===== config.mk =====
export PLATFORM = ihp-sg13g2
export DESIGN_NAME = led_shift_latch
export DESIGN_NICKNAME = d
export VERILOG_FILES = /design/src/rtl/led_ctrl_pkg.sv /design/src/rtl/led_shift_latch_sync2.sv /design/src/rtl/led_shift_latch.sv
export SDC_FILE = /design/constraint.sdc
export NUM_CORES = 1
export LEC_CHECK = 0
export ABC_CLOCK_PERIOD_IN_PS = 1800
export BUFFER_PORTS_ARGS = -buffer_cell sg13g2_buf_4
export CAP_MARGIN = 30
export CORE_AREA = 18 18 81 84
export DETAILED_ROUTE_END_ITERATION = 16
export DIE_AREA = 0 0 99 102
export PLACE_DENSITY = 0.64
export SLEW_MARGIN = 20
export SYNTH_ARGS = -nofsm -noshare
export SYNTH_HDL_FRONTEND = slang
export SYNTH_HIERARCHICAL = 1
export SYNTH_SLANG_ARGS = --single-unit

===== constraint.sdc =====
create_clock -name CLK -period 1.8 [get_ports CLK]
set_clock_uncertainty 0.2 [all_clocks]
set_input_delay 0.18 -clock CLK [delete_from_list [all_inputs] [get_ports CLK]]
set_output_delay 0.18 -clock CLK [all_outputs]
set_load 0.1 [all_outputs]

===== src/rtl/led_ctrl_pkg.sv =====
// Shared definitions for the LED controller shift/latch path:
// channel limit, counter-width helper and shift-direction constants.
package led_ctrl_pkg;

    // Widest frame the LED controller supports.
    localparam int LED_MAX_WIDTH = 32;

    // Shift-direction selectors for the MSB_FIRST parameter.
    localparam int SHIFT_MSB_FIRST = 1;
    localparam int SHIFT_LSB_FIRST = 0;

    // Counter width able to hold 0..width inclusive.
    function automatic int clog2_p1(input int width);
        return $clog2(width + 1);
    endfunction

endpackage


===== src/rtl/led_shift_latch_sync2.sv =====
// sync2: single-bit two-flop synchronizer, asynchronous active-high reset,
// both flops reset to 0.
module sync2 (
    input  logic i_clk,
    input  logic i_rst,
    input  logic i_d,
    output logic o_q
);

    logic r_meta;
    logic r_sync;

    // Two back-to-back flops to resolve metastability of an asynchronous input.
    always_ff @(posedge i_clk or posedge i_rst) begin
        if (i_rst) begin
            r_meta <= 1'b0;
            r_sync <= 1'b0;
        end else begin
            r_meta <= i_d;
            r_sync <= r_meta;
        end
    end

    assign o_q = r_sync;

endmodule


===== src/rtl/led_shift_latch.sv =====
// led_shift_latch: serial-in shift register with bit counter, output latch,
// daisy-chain SDO and sticky short-frame error.
// Optional macro LED_SHIFT_LATCH_SYNC_EN: SDI, SHIFT, LATCH and CLR_ERR pass
// through two-flop synchronizers (adds 2 cycles of input latency).
module led_shift_latch
    import led_ctrl_pkg::*;
#(
    parameter int WIDTH     = 8,
    parameter int MSB_FIRST = SHIFT_MSB_FIRST
) (
    input  logic             CLK,
    input  logic             RST,
    input  logic             SDI,
    input  logic             SHIFT,
    input  logic             LATCH,
    input  logic             CLR_ERR,
    output logic [WIDTH-1:0] Q,
    output logic             SDO,
    output logic             READY,
    output logic             ERR
);

    localparam int CW = clog2_p1(WIDTH);
    localparam logic [CW-1:0] CNT_FULL = CW'(WIDTH);

    logic w_sdi;
    logic w_shift;
    logic w_latch;
    logic w_clr_err;

`ifdef LED_SHIFT_LATCH_SYNC_EN
    sync2 u_sync_sdi   (.i_clk(CLK), .i_rst(RST), .i_d(SDI),     .o_q(w_sdi));
    sync2 u_sync_shift (.i_clk(CLK), .i_rst(RST), .i_d(SHIFT),   .o_q(w_shift));
    sync2 u_sync_latch (.i_clk(CLK), .i_rst(RST), .i_d(LATCH),   .o_q(w_latch));
    sync2 u_sync_clr   (.i_clk(CLK), .i_rst(RST), .i_d(CLR_ERR), .o_q(w_clr_err));
`else
    assign w_sdi     = SDI;
    assign w_shift   = SHIFT;
    assign w_latch   = LATCH;
    assign w_clr_err = CLR_ERR;
`endif

    logic [WIDTH-1:0] r_sr;
    logic [CW-1:0]    r_cnt;
    logic [WIDTH-1:0] r_q;
    logic             r_sdo;
    logic             r_err;

    logic [WIDTH-1:0] w_sr_shifted;
    logic             w_far_bit;
    logic             w_full;

    // Direction-dependent shift path and the bit that falls off the far end.
    generate
        if (MSB_FIRST == SHIFT_MSB_FIRST) begin : g_msb_first
            assign w_sr_shifted = {r_sr[WIDTH-2:0], w_sdi};
            assign w_far_bit    = r_sr[WIDTH-1];
        end else begin : g_lsb_first
            assign w_sr_shifted = {w_sdi, r_sr[WIDTH-1:1]};
            assign w_far_bit    = r_sr[0];
        end
    endgenerate

    assign w_full = (r_cnt == CNT_FULL);

    logic [WIDTH-1:0] w_sr_next;
    logic [CW-1:0]    w_cnt_next;
    logic [WIDTH-1:0] w_q_next;
    logic             w_sdo_next;
    logic             w_err_next;

    // Next-state for shift, count, latch and error; latch decisions use pre-edge count.
    always_comb begin
        w_sr_next  = r_sr;
        w_cnt_next = r_cnt;
        w_q_next   = r_q;
        w_sdo_next = r_sdo;
        w_err_next = r_err;

        if (w_shift) begin
            w_sr_next  = w_sr_shifted;
            w_sdo_next = w_far_bit;
            if (!w_full) begin
                w_cnt_next = r_cnt + CW'(1);
            end
        end

        if (w_clr_err) begin
            w_err_next = 1'b0;
        end

        if (w_latch) begin
            // A shift in the same cycle becomes the first bit of the next frame.
            w_cnt_next = w_shift ? CW'(1) : '0;
            if (w_full) begin
                w_q_next = r_sr;
            end else begin
                // Short frame: discard it and flag; setting wins over clearing.
                w_err_next = 1'b1;
            end
        end
    end

    // State registers, all cleared immediately by reset.
    always_ff @(posedge CLK or posedge RST) begin
        if (RST) begin
            r_sr  <= '0;
            r_cnt <= '0;
            r_q   <= '0;
            r_sdo <= 1'b0;
            r_err <= 1'b0;
        end else begin
            r_sr  <= w_sr_next;
            r_cnt <= w_cnt_next;
            r_q   <= w_q_next;
            r_sdo <= w_sdo_next;
            r_err <= w_err_next;
        end
    end

    assign Q     = r_q;
    assign SDO   = r_sdo;
    assign READY = w_full;
    assign ERR   = r_err;

endmodule


==> out/qor.yml, run 1 <==
layout:
  multiInputGateArea_um2: 506
  final_cell_mix: "dfrbpq_1 (22), mux2_1 (18), buf_4 (16)"
  num_antenna_cells: 0
  layoutNonFillerInstCount: 89
  syn2layout_area_growth_pct: 22.4
  final_common_cell: "dfrbpq_1"
  nFillCells: 231
  drive_above_1_share_pct: 25.8
  nNetsFinal: 95
  seq_area_um2: 1080
  postLayoutCoreUtil_pct: 49.2
worst_hold_path:
  min_path_type: "flip-flop to flip-flop"
  min_from: "ERR"
  min_path_cells: 2
  hold_end: "ERR"
worst_setup_path:
  cp.arrival_ps: 1200
  reg2reg_depth: 3
  cpLargestDelayFamily: "buffers and inverters"
  critPathRequiredTime_ps: 1680
  critPathSlowestCell: "dlygate4sd3_1"
  end_kind: "flip-flop"
  cp_max_fo: 8
  r2r_end: "Q[6]"
  cp_slowest_stage_delay_ps: 350
  r2r-start: "r_cnt[0]"
  critPathBufInv: 3
  crit_type: "input pin to flip-flop"
  crit_chain: "dlygate4sd3_1, buf_4, inv_2, or4_1, mux2_1"
  rrSetupSlack_ps: 620
  startpoint_type: "input pin"
synth:
  synth_top_area_cell: "dfrbpq_1"
  synth_warnings: 3
  synth_cell_types: 17
  syn-num-nets: 67
  syn_area_um2: 1610
  synth_top_area_share_pct: 66.9
  ys_seq_area_share_pct: 66.9
  yosys_register_bits: 22
  synth_cells: 61
  avgSynthCellArea_um2: 26.4
  ys_top_cells_by_area: "dfrbpq_1 (67%), mux2_1 (20%), nand2b_1 (2.3%)"
floorplanning:
  start_util_pct: 40.2
  row_count: 17
  pin_count: 17
  coreArea_um2: 4010
  die-height_um: 102
  die_x_um: 99
  die_area_um2: 10100
  tap_cells: 0
clock_network:
  cts_buffers: 5
  cts_tree: "done"
  clk_pin_slew_ps: 60
  cts_root_buf: "buf_2"
  clk_path_buf_depth: 2
  h-tree-depth: 2
  clkSinkCount: 22
  worstSkewPairLatency_ps: 190
timing:
  fin_crit_ps: 1310
  worst_hold_slack_ps: 110
  maxSlewViolCount: 0
  hold_viol: 0
  fin_crit_sh_pct: 73.0
  tns_ps: 0
  drv_fanout: 0
  setup_viol: 0
  max_freq_mhz: 761
  worstMarginPinSlew_ps: 227
  rsz0062_at_grt: "false"
  slew_headroom_pct: 90.9
global_route:
  overflow: 0
  grt_pass1_wl_um: 3550
  grt_pass1_vias: 523
  grt_usage_pct: 3.42
  grt_max_degree: 9
  antenna_found_initial: 0
routing:
  drt_iter0_drc: 19
  drt_pass1_iterations: 3
  drc: 0
  via_per_inst: 5.53
  dr_total_vias: 492
  wl_per_cell_um: 24.4
  routed_wirelength_um: 2170
  ant_nets: 0
outcome:
  status: "finished, final reports clean"
pwr:
  power_uw: 1080
  ir_drop_mv: 3.00
  power_density_nw_per_um2: 547
  p_leak_uw: 0.139
placed_design:
  routabilityCongestion: 0.471
  dpl.hpwl_um: 1600
  io_buffers: 16
  placed_cells: 78
job:
  maxCapViolCount: 0
==> where the power goes <==
part           switching (uW)  internal (uW)
clock                    99.8           58.8
sequential               31.6            743
combinational            80.4           64.6
total                     212            866
==> registers in the layout, indices dropped and copies added, names as in the netlist <==
register,flops
r_cnt,4
SDO,1
ERR,1
Q,8
r_sr,8
==> synthesized netlist by cell type <==
library cell / n
xor2_1: 2
nor3_1: 1
inv_1: 1
nand2b_1: 4
or4_1: 1
nand2_1: 1
mux2_1: 18
dfrbpq_1: 22
buf_4: 1
buf_1: 1
o21ai_1: 2
inv_2: 1
nand3_1: 1
nor2_1: 2
nand4_1: 1
xnor2_1: 1
and2_1: 1
==> through the flow <==
step	area (um^2)	worst slack, ps
floorplan	1620	484
global route	1970	411
CTS	1970	479
finish	1970	485
global placement	1850	649
detailed placement	1850	642
==> worst min-delay path, delay by kind of cell (launching register included) <==
kind             cells  cell delay, ps
flip-flops           1             190
AO/OA/AOI/OAI        1              40
AND/OR/NAND/NOR      1              50
==> kinds of logic after synthesis <==
kind of cell / share of synthesized area (%)
AOI/OAI and AO/OA: 1.13
xor gates and xnor gates: 2.70
buffers and inverters: 2.14
DFF: 66.9
muxes: 20.3
and+or+nand+nor: 6.87
==> cell type report <==
class,count,share of cell area [%]
Timing Repair Buffer,23,16.2
Inverter,2,0.644
Multi-Input combinational cell,35,25.7
Sequential cell,22,54.6
Clock buffer,5,2.30
Clock inverter,2,0.552
==> worst max path at each step <==
stage	startpoint	endpoint	slack [ps]	cells after the start
4_1_cts	LATCH	Q[6]	480	5
3_5_place_dp	r_cnt[0]	Q[7]	640	3
6_report	LATCH	Q[6]	490	5
5_1_grt	SHIFT	r_cnt[3]	410	6
2_1_floorplan	r_cnt[0]	r_cnt[0]	480	3
3_3_place_gp	r_cnt[0]	Q[1]	650	3
==> timing repair <==
item | CTS | global route
endpoints found under the hold margin | 6 | 0
setup buffers | 0 | 0
setup endpoints to repair | 0 | 0
hold buffers | 4 | 0
resized for setup | 0 | 0
==> metal layers <==
metal   global-route usage (%)  wire length, um
Metal5                       0                0
Metal4                       0                0
Metal3                    5.24              967
Metal2                    8.79             1200
(Power assumes the default switching activity.)
==> inputs of run 2 (changes only) <==
- ABC_AREA: default -> 1
- ABC_CLOCK_PERIOD_IN_PS: 1800 -> 1200
- PLACE_DENSITY: 0.64 -> 0.68
- clock period: 1.8 -> 1.2 ns (I/O delays scaled with it)
==> run 2 against run 1 <==
Critical path depth is 1 lower. Total power up 46%. Combinational power rose by 43%. Sequential power is 46% higher. Final area is 5.5% higher. Synthesized cell count is 44% higher. Die area unchanged. Hold slack lost 82 ps. Clock power up 50%. Clock-buffer cell count stayed put. First-iteration DRC count rose to 2.5 times the previous value. Global-route usage rose by 0.33 points. Critical endpoint is now r_sr[0]. Largest cell class unchanged. Largest power group unchanged. Highest routed layer is now Metal4.
==> out/qor.yml, run 2 <==
outcome:
  status: "finished, final reports clean"
worst_setup_path:
  r2r-start: "r_cnt[3]"
  crit_chain: "dlygate4sd3_1, buf_4, mux2_1, dlygate4sd3_1"
  critPathSlowestCell: "dlygate4sd3_1"
  cp_max_fo: 1
  cpLargestDelayFamily: "buffers and inverters"
  end_kind: "flip-flop"
  critPathBufInv: 3
  r2r_end: "Q[6]"
  reg2reg_depth: 8
  startpoint_type: "input pin"
  critPathRequiredTime_ps: 1080
  cp.arrival_ps: 1050
  cpMostUsedCell: "dlygate4sd3_1"
  crit_type: "input pin to flip-flop"
  rrSetupSlack_ps: 170
  cp_slowest_stage_delay_ps: 380
synth:
  post-synth-top-count-cell: "nand2_1"
  synth_top_area_share_pct: 63.8
  syn-num-nets: 94
  ys_top_cells_by_count: "nand2_1 (30), dfrbpq_1 (22), mux2_1 (7)"
  ys_seq_area_share_pct: 63.8
  syn_area_um2: 1690
  synth_cells: 88
  synth_top_area_cell: "dfrbpq_1"
  yosys_register_bits: 22
  synth_cell_types: 16
  ys.flop_type: "dfrbpq_1"
  ys_top_cells_by_area: "dfrbpq_1 (64%), nand2_1 (13%), mux2_1 (7.5%)"
  synth_warnings: 3
  avgSynthCellArea_um2: 19.2
routing:
  metal2_length_um: 1250
  ant_nets: 0
  drt_pass1_iterations: 4
  highest_layer: "Metal4"
  dr_wl_metal3_um: 1080
  via_per_inst: 5.45
  dr_total_vias: 654
  dr_wl_metal4_um: 41
  drc: 0
  drt_iter0_drc: 48
  wl_per_cell_um: 19.8
  routed_wirelength_um: 2380
floorplanning:
  die_x_um: 99
  die_area_um2: 10100
  coreArea_um2: 4010
  die-height_um: 102
  row_count: 17
  start_util_pct: 42.1
  tap_cells: 0
  pin_count: 17
pwr:
  power_density_nw_per_um2: 758
  p_leak_uw: 0.135
  ir_drop_mv: 4.00
layout:
  final_cell_mix: "nand2_1 (30), dfrbpq_1 (22), buf_4 (15)"
  drive_above_1_share_pct: 24.2
  nNetsFinal: 126
  nFillCells: 222
  num_antenna_cells: 0
  layoutNonFillerInstCount: 120
  final_common_cell: "nand2_1"
  syn2layout_area_growth_pct: 23.2
global_route:
  grt_max_degree: 9
  antenna_found_initial: 0
  grt_pass1_vias: 707
  overflow: 0
  grt_pass1_wl_um: 4000
  grt_usage_pct: 3.75
placed_design:
  placed_cells: 108
  routabilityCongestion: 0.454
  io_buffers: 16
  dpl.hpwl_um: 1870
clock_network:
  cts_root_buf: "buf_2"
  clk_pin_slew_ps: 60
  clk_path_buf_depth: 2
  cts_buffers: 5
  cts_tree: "done"
  h-tree-depth: 2
  clkSinkCount: 22
  worstSkewPairLatency_ps: 190
timing:
  hold_viol: 0
  fin_crit_sh_pct: 97.0
  rsz0062_at_grt: "false"
  fin_crit_ps: 1160
  worstMarginPinSlew_ps: 214
  tns_ps: 0
  maxSlewViolCount: 0
  setup_viol: 0
  max_freq_mhz: 859
  slew_headroom_pct: 91.5
  drv_fanout: 0
worst_hold_path:
  min_path_cells: 4
  min_from: "SHIFT"
  hold_end: "r_cnt[0]"
  min_path_type: "input pin to flip-flop"
job:
  maxCapViolCount: 0
==> run 2: cell types whose count changed after synthesis, moves of 2 or more <==
cell,previous run,this run
mux2_1,18,7
nand2b_1,4,1
inv_1,1,6
nand3_1,1,4
nor2b_1,0,2
xor2_1,2,0
nor2_2,0,4
inv_4,0,2
nand2_1,1,30
a21oi_1,0,2
==> run 2: cells by family after synthesis <==
group           after synthesis  synth area share, %
mux                           7                 7.52
flops                        22                 63.8
buf+inv                      10                 5.16
compound gates                5                 2.69
simple gates                 44                 20.8
==> run 2: worst register-to-register path, stage by stage (launching register included) <==
cell and delay [ps]:
dfrbpq_1 230, inv_4 40, nor2_2 50, nand2_2 70, nor2_2 60, buf_2 130
inv_4 60, nand2_1 40, nand2_1 50
==> run 2: area by class of cell <==
type | count | area (um^2) | area share (%)
Inverter | 8 | 54.4 | 2.62
Clock buffer | 5 | 45.4 | 2.18
Timing Repair Buffer | 27 | 368 | 17.7
Clock inverter | 2 | 10.9 | 0.523
Multi-Input combinational cell | 56 | 524 | 25.2
Sequential cell | 22 | 1080 | 51.8
==> run 2: power by group <==
part / switching [uW] / total [uW] / internal (uW)
combinational: 123 / 207 / 83.5
clock: 150 / 238 / 88.3
sequential: 39.3 / 1130 / 1090
==> run 2: worst max-delay path by stage <==
stage	start	to	cells past startpoint
floorplan	r_cnt[3]	ERR	5
CTS	LATCH	Q[6]	8
global placement	r_cnt[3]	Q[1]	8
global route	r_cnt[3]	READY	5
detailed placement	r_cnt[3]	Q[4]	8
finish	SDI	r_sr[0]	4
==> run 2: metal layers <==
| layer | track usage (%) | vias to the layer above |
|---|---|---|
| Metal5 | 0 | - |
| Metal1 | - | 358 |
| Metal3 | 6.24 | 10 |
| Metal4 | 0 | 0 |
| Metal2 | 9.03 | 286 |
==> run 2: timing repair <==
item	4_1_cts	5_1_grt
hold buffers	5	0
endpoints found under the hold margin	10	0
setup endpoints to repair	0	9
gates resized for setup	0	2
setup buffers	0	0
==> run 2: stage by stage <==
stage	utilization, %	setup slack (ps)	area, um^2	hold WS, ps	power, uW
final	51.9	35.6	2080	27.8	1580
after global routing	51.9	30.3	2080	27.6	1640
after CTS	51.6	32.0	2070	27.1	1590
after detailed placement	48.2	131	1930	67.1	1350
after global placement	48.2	164	1930	66.0	1340
after floorplan	-	119	1690	-21.3	1290
==> inputs of run 3 (changes only) <==
- CORE_AREA: 18 18 81 84 -> 25 25 88 91
- DIE_AREA: 0 0 99 102 -> 0 0 113 116
==> run 3 against run 2 <==
Routed wire length up 12%. Worst setup slack improved by 24 ps. First-iteration DRC count down 13%. Utilization up 0.86 points. Critical endpoint is now r_cnt[1]. Largest cell class unchanged.
==> out/qor.yml, run 3 (synthesized netlist as in run 2, its figures left out) <==
routing:
  dr_total_vias: 639
  drc: 0
  ant_nets: 0
  via_per_inst: 5.24
  wl_per_cell_um: 21.8
  drt_pass1_iterations: 4
  routed_wirelength_um: 2660
  drt_iter0_drc: 42
placed_design:
  dpl.hpwl_um: 1950
  placed_cell_area_um2: 1930
  io_buffers: 16
  routabilityCongestion: 0.489
timing:
  rsz0062_at_grt: "false"
  worstMarginPinSlew_ps: 212
  slew_headroom_pct: 91.5
  hold_viol: 0
  max_freq_mhz: 877
  tns_ps: 0
  fin_crit_ps: 1140
  drv_fanout: 0
  fin_crit_sh_pct: 95.1
  setup_viol: 0
  maxSlewViolCount: 0
floorplanning:
  die-height_um: 116
  start_util_pct: 42.1
  die_x_um: 113
  die_area_um2: 13100
  tap_cells: 0
  pin_count: 17
  row_count: 17
  coreArea_um2: 4010
global_route:
  grt_max_degree: 9
  grt_pass1_wl_um: 4380
  overflow: 0
  grt_usage_pct: 3.19
  grt_pass1_vias: 683
  antenna_found_initial: 0
worst_hold_path:
  min_path_type: "input pin to flip-flop"
  min_from: "SHIFT"
layout:
  num_antenna_cells: 0
  final_common_cell: "nand2_1"
  drive_above_1_share_pct: 24.6
  final_cell_mix: "nand2_1 (30), dfrbpq_1 (21), buf_4 (15)"
  syn2layout_area_growth_pct: 25.2
  nNetsFinal: 128
  postLayoutCellArea_um2: 2120
clock_network:
  h-tree-depth: 2
  cts_setup_buffers: 0
  worstSkewPairLatency_ps: 200
  clk_pin_slew_ps: 60
  cts_root_buf: "buf_2"
  clkSinkCount: 22
  clk_path_buf_depth: 2
  cts_buffers: 5
  cts_tree: "done"
pwr:
  ir_drop_mv: 3.17
  power_density_nw_per_um2: 753
  p_leak_uw: 0.131
worst_setup_path:
  critPathSlowestCell: "dlygate4sd3_1"
  rrSetupSlack_ps: 70
  critPathRequiredTime_ps: 1090
  cpMostUsedCell: "dlygate4sd3_1"
  cp.arrival_ps: 1030
  cp_max_fo: 3
  cp_slowest_stage_delay_ps: 380
  startpoint_type: "input pin"
  crit_chain: "dlygate4sd3_1, buf_4, nor3_1, dlygate4sd3_1"
  r2r-start: "r_cnt[0]"
  critPathBufInv: 3
  cpLargestDelayFamily: "buffers and inverters"
  end_kind: "flip-flop"
  cp-startpoint: "LATCH"
  crit_type: "input pin to flip-flop"
job:
  maxCapViolCount: 0
outcome:
  status: "finished, final reports clean"
-- run 3: cell types whose count changed in the layout (fill, tap and decap cells not counted), sizes merged --
| cell | delta |
|---|---|
| dlygate4sd3 | +2 |
-- run 3: what timing repair did --
action,in CTS,in global routing
hold buffers,7,0
endpoints found under the setup margin,0,7
gates resized for setup,0,3
hold endpoints to repair,6,0
-- run 3: per-layer routing --
metal   GRT usage (%)  up-vias  wire [um]
Metal3           5.07        4       1110
Metal4              0        0          9
Metal1              -      364          -
Metal2           7.98      271       1540
Metal5              0        -          0
-- run 3: worst paths after layout --
check,end,cells after the start
min reg2reg,Q[5],2
min,r_cnt[2],5
max reg2reg,r_cnt[1],4
min in group asynchronous,r_sr[2],3
max in group asynchronous,Q[6],3
max,r_cnt[1],4
-- run 3: worst register-to-register path: stages, from the launching register on --
cell and delay [ps]:
dfrbpq_2 230, nand2_1 70, nor2_2 90, nor3_1 60
dlygate4sd3_1 370
-- run 3: area by class of cell --
class	instances	area (um^2)
Inverter	8	54.4
Multi-Input combinational cell	56	524
Fill cell	234	1890
Timing Repair Buffer	29	401
Clock inverter	2	10.9
Sequential cell	22	1080
Clock buffer	5	45.4
-- run 3: through the flow --
stage | total power (uW) | setup slack [ps] | instances | hold WS (ps) | util (%)
final | 1590 | 59.2 | 122 | 45.4 | 52.8
after global routing | 1660 | 6.66 | 122 | 49.9 | 52.8
after CTS | 1600 | 37.7 | 122 | 25.9 | 52.4
after detailed placement | 1350 | 143 | 108 | 66.5 | 48.2
after global placement | 1350 | 154 | 108 | 63.2 | 48.2
after floorplan | 1290 | 119 | 88 | -21.3 | -
-- run 3: power by group --
group	total [uW]	switching, uW	internal [uW]
registers	1140	43.1	1090
logic	212	123	88.4
clock network	245	156	88.4
total	1590	322	1270
